## config.mk

```make
export PLATFORM = asap7
export DESIGN_NAME = sscan_snap_buf_flat
export DESIGN_NICKNAME = d
export VERILOG_FILES = /design/src/rtl/sscan_snap_buf_if.sv /design/src/rtl/sscan_snap_buf.sv /design/src/flat_wrapper.sv
export SDC_FILE = /design/constraint.sdc
export NUM_CORES = 1
export LEC_CHECK = 0
export BUFFER_PORTS_ARGS = -buffer_cell BUFx2_ASAP7_75t_R
export CORE_MARGIN = 1
export CORE_UTILIZATION = 47
export CORNER = BC
export CTS_CLUSTER_SIZE = 30
export DETAILED_ROUTE_END_ITERATION = 7
export PLACE_DENSITY = 0.67
export SLEW_MARGIN = 10
export SYNTH_ARGS = -nofsm -noshare
export SYNTH_HDL_FRONTEND = slang
export SYNTH_SLANG_ARGS = --single-unit
```

## constraint.sdc

```tcl
# times in ps, capacitances in fF
create_clock -name sh_clk -period 320 [get_ports sh_clk]
set_input_delay 48 -clock sh_clk [delete_from_list [all_inputs] [get_ports sh_clk]]
set_output_delay 48 -clock sh_clk [all_outputs]
set_load 5 [all_outputs]
```

## src/rtl/sscan_snap_buf_if.sv

```systemverilog
// Capture/dump port bundle for the shadow-scan snapshot buffer.
// master drives snapshots and dump requests, slave is the buffer itself.
interface sscan_snap_buf_if #(
    parameter int DATA_W = 94,
    parameter int DEPTH  = 4
);
    localparam int CNT_W = $clog2(DEPTH + 1);

    logic              snap;
    logic [DATA_W-1:0] snap_data;
    logic              mode_wrap;
    logic              dump_en;
    logic              ch_out;
    logic              ch_out_vld;
    logic              ch_out_done;
    logic [CNT_W-1:0]  count;
    logic              full;
    logic              overflow;

    modport master (
        output snap, snap_data, mode_wrap, dump_en,
        input  ch_out, ch_out_vld, ch_out_done, count, full, overflow
    );

    modport slave (
        input  snap, snap_data, mode_wrap, dump_en,
        output ch_out, ch_out_vld, ch_out_done, count, full, overflow
    );
endinterface

```

## src/rtl/sscan_snap_buf.sv

```systemverilog
// Shadow-scan snapshot buffer: captures up to DEPTH debug vectors into a
// circular buffer and dumps them oldest-first, LSB-first, on a 1-bit chain.
module sscan_snap_buf #(
    parameter int DATA_W = 94,
    parameter int DEPTH  = 4
) (
    input logic             sh_clk,
    input logic             sh_rst,
    sscan_snap_buf_if.slave bus
);
    localparam int CNT_W = $clog2(DEPTH + 1);
    localparam int PTR_W = (DEPTH > 1) ? $clog2(DEPTH) : 1;
    localparam int BIT_W = (DATA_W > 1) ? $clog2(DATA_W) : 1;

    typedef enum logic [1:0] {IDLE, DUMP, DONE} state_t;

    state_t            state, state_nx;
    logic [DATA_W-1:0] mem [DEPTH];
    logic [PTR_W-1:0]  wr_ptr, wr_ptr_nx, rd_ptr, rd_ptr_nx;
    logic [CNT_W-1:0]  cnt, cnt_nx;
    logic [BIT_W-1:0]  bit_cnt, bit_cnt_nx;
    logic              snap_f;
    logic              ovf, ovf_nx;
    logic              late_ovf, late_ovf_nx;
    logic              wr_en;
    logic              ch_out_q, ch_vld_q, ch_done_q;

    function automatic logic [PTR_W-1:0] ptr_inc(input logic [PTR_W-1:0] p);
        return (p == PTR_W'(DEPTH - 1)) ? '0 : p + PTR_W'(1);
    endfunction

    always_comb begin
        state_nx    = state;
        wr_ptr_nx   = wr_ptr;
        rd_ptr_nx   = rd_ptr;
        cnt_nx      = cnt;
        bit_cnt_nx  = bit_cnt;
        ovf_nx      = ovf;
        late_ovf_nx = late_ovf;
        wr_en       = 1'b0;
        case (state)
            IDLE: begin
                if (snap_f) begin
                    if (cnt != CNT_W'(DEPTH)) begin
                        wr_en     = 1'b1;
                        wr_ptr_nx = ptr_inc(wr_ptr);
                        cnt_nx    = cnt + CNT_W'(1);
                    end else if (bus.mode_wrap) begin
                        wr_en     = 1'b1;
                        wr_ptr_nx = ptr_inc(wr_ptr);
                        rd_ptr_nx = ptr_inc(rd_ptr);
                        ovf_nx    = 1'b1;
                    end else begin
                        ovf_nx = 1'b1;
                    end
                end
                // count after this cycle's capture decides dump vs empty dump
                if (bus.dump_en) begin
                    bit_cnt_nx = '0;
                    state_nx   = (cnt_nx != '0) ? DUMP : DONE;
                end
            end
            DUMP: begin
                // drops during a dump belong to the next dump's overflow window
                if (snap_f) begin
                    ovf_nx      = 1'b1;
                    late_ovf_nx = 1'b1;
                end
                if (bit_cnt == BIT_W'(DATA_W - 1)) begin
                    bit_cnt_nx = '0;
                    rd_ptr_nx  = ptr_inc(rd_ptr);
                    cnt_nx     = cnt - CNT_W'(1);
                    if (cnt == CNT_W'(1)) state_nx = DONE;
                end else begin
                    bit_cnt_nx = bit_cnt + BIT_W'(1);
                end
            end
            DONE: begin
                ovf_nx      = late_ovf;
                late_ovf_nx = 1'b0;
                state_nx    = IDLE;
            end
            default: state_nx = IDLE;
        endcase
    end

    always_ff @(posedge sh_clk or posedge sh_rst) begin
        if (sh_rst) begin
            state     <= IDLE;
            wr_ptr    <= '0;
            rd_ptr    <= '0;
            cnt       <= '0;
            bit_cnt   <= '0;
            snap_f    <= 1'b0;
            ovf       <= 1'b0;
            late_ovf  <= 1'b0;
            ch_out_q  <= 1'b0;
            ch_vld_q  <= 1'b0;
            ch_done_q <= 1'b0;
        end else begin
            state     <= state_nx;
            wr_ptr    <= wr_ptr_nx;
            rd_ptr    <= rd_ptr_nx;
            cnt       <= cnt_nx;
            bit_cnt   <= bit_cnt_nx;
            snap_f    <= bus.snap;
            ovf       <= ovf_nx;
            late_ovf  <= late_ovf_nx;
            ch_out_q  <= (state == DUMP) & mem[rd_ptr][bit_cnt];
            ch_vld_q  <= (state == DUMP);
            ch_done_q <= (state == DONE);
        end
    end

    always_ff @(posedge sh_clk) begin
        if (wr_en) mem[wr_ptr] <= bus.snap_data;
    end

    assign bus.ch_out      = ch_out_q;
    assign bus.ch_out_vld  = ch_vld_q;
    assign bus.ch_out_done = ch_done_q;
    assign bus.count       = cnt;
    assign bus.full        = (cnt == CNT_W'(DEPTH));
    assign bus.overflow    = ovf;
endmodule

```

## src/flat_wrapper.sv

```systemverilog
// flat-port wrapper written by rule: the top's interface ports become plain ports
module sscan_snap_buf_flat 
#(
    parameter int DATA_W = 94,
    parameter int DEPTH  = 4
)
  (sh_clk, sh_rst, bus_snap, bus_snap_data, bus_mode_wrap, bus_dump_en, bus_ch_out, bus_ch_out_vld, bus_ch_out_done, bus_count, bus_full, bus_overflow);
  sscan_snap_buf_if #(.DATA_W(DATA_W), .DEPTH(DEPTH)) bus_i ();
  input logic sh_clk;
  input logic sh_rst;
  input wire logic [$bits(bus_i.snap)-1:0] bus_snap;
  input wire logic [$bits(bus_i.snap_data)-1:0] bus_snap_data;
  input wire logic [$bits(bus_i.mode_wrap)-1:0] bus_mode_wrap;
  input wire logic [$bits(bus_i.dump_en)-1:0] bus_dump_en;
  output wire logic [$bits(bus_i.ch_out)-1:0] bus_ch_out;
  output wire logic [$bits(bus_i.ch_out_vld)-1:0] bus_ch_out_vld;
  output wire logic [$bits(bus_i.ch_out_done)-1:0] bus_ch_out_done;
  output wire logic [$bits(bus_i.count)-1:0] bus_count;
  output wire logic [$bits(bus_i.full)-1:0] bus_full;
  output wire logic [$bits(bus_i.overflow)-1:0] bus_overflow;
  assign bus_i.snap = bus_snap;
  assign bus_i.snap_data = bus_snap_data;
  assign bus_i.mode_wrap = bus_mode_wrap;
  assign bus_i.dump_en = bus_dump_en;
  assign bus_ch_out = bus_i.ch_out;
  assign bus_ch_out_vld = bus_i.ch_out_vld;
  assign bus_ch_out_done = bus_i.ch_out_done;
  assign bus_count = bus_i.count;
  assign bus_full = bus_i.full;
  assign bus_overflow = bus_i.overflow;
  sscan_snap_buf #(.DATA_W(DATA_W), .DEPTH(DEPTH)) u_core (.sh_clk(sh_clk), .sh_rst(sh_rst), .bus(bus_i));
endmodule
```

==> run metrics, run 1 <==
Worst setup SP type=flip-flop; starting density of the core=47.4%; result of the run=completed; Seq cells post-synth=398; static leakage=0.175 uW; dpl ws=22.7 ps; mean post-synth cell area=0.130 um2; ys flop type=DFFHQNx1; Clk Latency, worst-skew pair=72 ps; Max-cap violations=0; cell mode on critical path=OR3x1; Die H=25.7 um; CTS root buf=BUFx8; Worst Tran Pin Value=153 ps; nets@finish=2277; crit-path max cell delay=54 ps; Std-Cell Rows=87; clock sink total=398; Worst path top cell family by delay=simple AND/OR/NAND/NOR gates; CP max-delay cell=DFFASRHQNx1; minimum clock period=306 ps; Layout fillers=2839; Clock Skew=8.36 ps; Final Cycle Share=95.8%; first-pass GRT wire length=8650 um; CP cell instances=BUFx24, NAND2x1, OA211x2, OR3x1, AND3x1, OR3x1, AO221x1, AND5x1, AO211x2; RD Place Congestion=0.575; final setup margin=13.6 ps; Die X=25.7 um; Total Wirelength=5580 um; Vias/cell=7.51; largest net degree at the start of global routing=90; Max Clk Rate=3260 MHz; DR WL/cell=2.36 um; Mapped Cells=2028; DP Cell Count=2226; fin util=52.2%; # setup viols final=0; # H-tree levels=1; Num CTS Buffers=22; worst endpoint required time=375 ps; synth unique cells=36; most frequent cells in the layout=AO21x1, NOR2x1, DFFHQNx1; M2 wire length=2310 um; post-synthesis async set-or-reset flop share=5.53%; Max FO, Critical Path=89; CTS max path bufs=3; Sequential Area=118 um2; commonest non-fill, non-tap cell in the layout=AO21x1; hold violation count in the final report=0; unrepaired setup endpoints after global routing=false; fin cells=2367; core footprint=554 um2; Vias=17788; Max IR drop VDD=9.95 mV; Ant. Diodes=0; sequential area share after synthesis=44.9%; multi-input combinational cell area=127 um2; CTS tree=done; die footprint=658 um2; ANT nets after route=0; crit path capture type=flip-flop; setup TNS=0 ps; global route overflow=0; Resize count post-CTS=0; Area Growth Syn to Fin=9.99%; Worst-path clk slew=17 ps; io pins=107; final max-slew violation count=0; number of port buffers=106; synth warn=1; Min-Delay Path Class=in -> reg; WL M4=429 um; DRT Pass-1 Iters=4; WS Path Type=reg -> reg; vias in the first global route=16473; Iteration-0 DRC Markers=430; DRC=0; crit path buf inv count=1; pwr dens=37400 nW/um2; post-DP HPWL=3680 um; Max-slew headroom=52.2%; share of cells above drive strength 1=25.0%; synthesized area=263 um2; Total GRT Usage=9.96%; M3 wire len=2720 um; arrival time at the worst endpoint=362 ps
==> kinds of logic after synthesis <==
| kind of cell | Yosys count | share of synthesized area [%] |
|---|---|---|
| and+or+nand+nor | 685 | 23.0 |
| buffers and inverters | 269 | 6.99 |
| AOI/OAI and AO/OA | 667 | 24.7 |
| other | 1 | 0.0166 |
| xor gates and xnor gates | 8 | 0.488 |
| DFF | 398 | 44.9 |
==> metal layers <==
| layer | part of all wire (%) | vias to the layer above | track usage [%] |
|---|---|---|---|
| M5 | 2.1 | 2 | 1.71 |
| M3 | 49 | 836 | 20.7 |
| M4 | 7.7 | 111 | 1.69 |
| M7 | 0 | - | 0 |
| M6 | 0.072 | 0 | 0 |
| M2 | 41 | 9775 | 24.2 |
| M1 | - | 7064 | - |
==> state kept, by name (all words and copies together) (netlist names), 2 cells and up <==
signal and cells:
u_core.wr_ptr 2, u_core.rd_ptr 2, u_core.mem 376, u_core.bus.count 3, u_core.bit_cnt 7, u_core.state 2
==> cell type report <==
class / count / area share (%)
tap: 174 / 1.75
sequential: 398 / 40.8
tie: 22 / 0.333
timing repair buffer: 263 / 8.16
clock buffer: 36 / 3.18
inverter: 111 / 1.70
clock inverter: 3 / 0.161
multi-input combinational: 1360 / 43.9
==> where the power goes <==
part	leakage (uW)	total [uW]	switching, uW	internal (uW)
clock network	0.00923	1470	671	803
registers	0.0603	4460	774	3690
logic	0.105	4870	2160	2710
==> Yosys cell counts (17+ instances only) <==
library cell    n  area (um2)
AND2x2         88        7.70
AND3x1         18        1.57
AO21x1        485        42.4
BUFx2         103        7.51
BUFx3          32        2.80
DFFASRHQNx1    22        8.34
DFFHQNx1      376         110
INVx1         109        4.77
NAND2x1       116        10.1
NOR2x1        381        33.3
OA211x2        97        11.3
OAI21x1        17        1.98
OR3x1          44        3.85
==> timing repair <==
action	in CTS	in global routing
endpoints found under the hold margin	377	5
hold buffers	98	3
setup buffers	0	1
setup endpoints to repair	0	1
==> tightest hold or removal path, delay by kind of cell <==
kind / cells / cell delay (ps)
AOI/OAI and AO/OA: 1 / 15
buffers and inverters: 2 / 25
==> final timing paths <==
path | start | end | slack [ps] | cells past startpoint
min in group asynchronous | sh_rst | u_core.bus.ch_out_vld | 8 | 2
worst min register to register | u_core.late_ovf | u_core.late_ovf | 42 | 1
worst max register to register | u_core.rd_ptr[0] | u_core.bus.ch_out | 14 | 9
worst max-delay path | u_core.rd_ptr[0] | u_core.bus.ch_out | 14 | 9
max in group asynchronous | sh_rst | u_core.bit_cnt[1] | 277 | 2
worst min-delay path | bus_snap_data[92] | u_core.mem[3][92] | 2 | 3
==> per-stage QoR <==
step / hold WS, ps / area [um2] / total power, uW
2_1_floorplan: 38.0 / 264 / 8810
6_report: 1.95 / 289 / 10800
4_1_cts: 0.141 / 289 / 10800
3_5_place_dp: 41.1 / 272 / 9330
3_3_place_gp: 40.5 / 272 / 9290
5_1_grt: 0.00672 / 289 / 11100
Note: power is estimated with default switching activity, not from simulation.
==> run 2: changes to the inputs <==
- ABC_AREA: unset -> 1
- CTS_CLUSTER_SIZE: 30 -> 24
- clock period: 320 -> 310 ps (I/O delays scaled with it)
==> run metrics, run 2 <==
result of the run=completed; Vias/cell=7.41 (-1.4%); FF-to-FF End=u_core.mem[3][36]; CTS root buf=BUFx8; Clk Latency, worst-skew pair=73 ps (about the same); Reg with most FFs=u_core.mem; Yosys top cell area share=38.1% (-3.6 points); Synth top cells by count=DFFHQNx1, NAND2x1, AO21x1; post-synthesis async set-or-reset flop share=5.53% (unchanged); global route overflow=0 (unchanged); Iteration-0 DRC Markers=361 (-16%); dpl ws=30.7 ps (+7.94 ps); starting density of the core=47.5% (+0.071 points); setup TNS=0 ps (unchanged); static leakage=0.198 uW (+13%); worst hold start=bus_snap_data[71]; hold violation count in the final report=0 (unchanged); Fin Hold WS=3.30 ps (+1.35 ps); Max Clk Rate=3420 MHz (+4.8%); ys flop type=DFFHQNx1; Clock Skew=10.8 ps (+2.46 ps); mean post-synth cell area=0.126 um2 (-2.7%); Min-Delay Path Depth=3 (unchanged); switching pwr=2970 uW (-17%); Die X=26.8 um (+4.3%); first-pass GRT wire length=9200 um (+6.4%); Ant. Diodes=0 (unchanged); most frequent cells in the layout=DFFHQNx1, NAND2x1, AO21x1; sequential area share after synthesis=41.0% (-3.9 points); Max-cap violations=0 (unchanged); Final Cycle Share=94.3% (-1.5 points); number of port buffers=106 (unchanged); Total Power=7860 uW (-27%); crit path capture type=flip-flop; worst reg-to-reg path cell count=9 (unchanged); Resize count post-CTS=0 (unchanged); DR WL/cell=2.23 um (-5.3%); Worst Tran Pin Value=161 ps (+8.29 ps); cell with the most instances after synthesis=DFFHQNx1; CTS tree=done; DRC=0 (unchanged); number of flip-flops in the largest register=376 (unchanged); Sequential Power Share=36.1% (-5.2 points); pwr dens=25400 nW/um2 (-32%); Total Wirelength=5820 um (+4.2%); post-placement cell area=294 um2 (+8.0%); Die H=26.8 um (+4.3%); # H-tree levels=1 (unchanged); Vias=19306 (+8.5%); Min-Delay Path Class=in -> reg; commonest non-fill, non-tap cell in the layout=DFFHQNx1; Mapped Cells=2284 (+13%); top cells by area, synth=DFFHQNx1, NAND2x1, OA21x2, AO21x1, NOR2x1; die footprint=716 um2 (+8.8%); io pins=107 (unchanged); CP max-delay cell=DFFASRHQNx1; unrepaired setup endpoints after global routing=false; Sw Ratio=37.8% (+4.5 points); arrival time at the worst endpoint=356 ps (-6 ps); nets@finish=2508 (+10%); post-DP HPWL=3630 um (-1.4%); final setup margin=17.7 ps (+4.16 ps); Synth area leader=DFFHQNx1; Num CTS Buffers=23 (+4.5%); minimum clock period=292 ps (-14.2 ps); # setup viols final=0 (unchanged); core footprint=606 um2 (+9.4%); Area Growth Syn to Fin=7.54%; Total GRT Usage=9.85% (-0.11 points); fin area=310 um2 (+7.1%); RD Place Congestion=0.577 (+0.31%); Seq cells post-synth=398 (unchanged); Layout fillers=3090 (+8.8%); clock share of power=19.1% (+5.5 points); clock sink total=398 (unchanged); ANT nets after route=0 (unchanged); combinational share of power=44.8% (-0.3 points); Worst setup SP type=flip-flop; CP cell instances=INVx3, AND3x1, INVx2, OA211x2, AND2x4, NAND2x2, BUFx24, NOR2x1, AO21x1; Max FO, Critical Path=74 (-17%); CTS max path bufs=3 (unchanged); synth unique cells=34 (-5.6%); WS Path Type=reg -> reg; Int Power=4890 uW (-32%); final max-slew violation count=0 (unchanged); crit path buf inv count=3 (+2); synth warn=1 (unchanged); reg2reg start=u_core.bus.count[2]; crit-path max cell delay=49 ps (-5 ps); Worst-path clk slew=16 ps (about the same); Max-slew headroom=49.7% (-2.6 points); Worst path top cell family by delay=simple AND/OR/NAND/NOR gates; worst endpoint required time=374 ps (about the same); DRT Pass-1 Iters=4 (unchanged); Hold EP=u_core.mem[0][71]; vias in the first global route=17888 (+8.6%); post-CTS setup buffer count=0 (unchanged); largest net degree at the start of global routing=95 (+5.6%); R2R Setup Slk=18 ps (+4 ps); Max IR drop VDD=10.6 mV (+6.1%); synthesized area=288 um2 (+9.5%); Std-Cell Rows=91 (+4.6%); share of cells above drive strength 1=25.8% (+0.80 points)
[run 2: logic make-up (layout without fill, tap and decap cells)]
kind of cell / count (synthesis) / count (layout) / share of synthesized area [%]
simple gates: 645 / 645 / 19.8
buf+inv: 392 / 511 / 8.94
flops: 398 / 398 / 41.0
compound gates: 841 / 841 / 29.9
xor+xnor: 7 / 7 / 0.390
other cells: 1 / 22 / 0.0152
[run 2: per-layer routing]
layer	GRT usage [%]	routed length, um
M5	1.60	132
M6	0	3
M7	0	0
M3	20.0	2780
M4	1.34	448
M2	24.9	2450
[run 2: layout make-up]
type	instances	area (um2)	area share (%)
Tie cell	22	0.962	0.311
Clock inverter	6	1.02	0.330
Timing Repair Buffer	242	21.4	6.92
Clock buffer	34	8.63	2.79
Multi-Input combinational cell	1493	144	46.6
Sequential cell	398	118	38.1
Tap cell	182	5.31	1.71
Inverter	229	10.2	3.28
[run 2: worst register-to-register path, stage delays in order (launching register included)]
cell	delay, ps
DFFASRHQNx1	49
INVx3	11
AND3x1	28
INVx2	9
OA211x2	29
AND2x4	30
NAND2x2	38
BUFx24	33
NOR2x1	41
AO21x1	18
[run 2: what timing repair did]
action                     in CTS  in global routing
hold buffers                   88                  0
hold endpoints to repair      230                  0
setup endpoints to repair       0                  0
[run 2: through the flow]
step                util [%]  cells
finish                  51.1   2606
global route            51.1   2606
CTS                     51.1   2606
detailed placement      48.4   2478
global placement        48.4   2478
floorplan                  -   2305
[run 2: worst max-delay path by stage]
stage                        start           endpoint  slack [ps]  cells past startpoint
3_5_place_dp   u_core.bus.count[2]  u_core.mem[3][33]          31                      9
4_1_cts        u_core.bus.count[2]  u_core.mem[3][36]          29                      9
3_3_place_gp   u_core.bus.count[2]  u_core.mem[3][36]          33                      9
5_1_grt        u_core.bus.count[2]  u_core.mem[3][36]           8                      9
2_1_floorplan  u_core.bus.count[2]  u_core.mem[0][10]          70                     10
6_report       u_core.bus.count[2]  u_core.mem[3][36]          18                      9
[run 2: power by group through the flow]
stage               combinational [uW]  clock, uW  sequential (uW)
floorplan                         3060          0             2870
global placement                  3470          0             2900
detailed placement                3480          0             2910
CTS                               3520       1510             2840
global route                      3690       1560             2850
finish                            3530       1500             2840
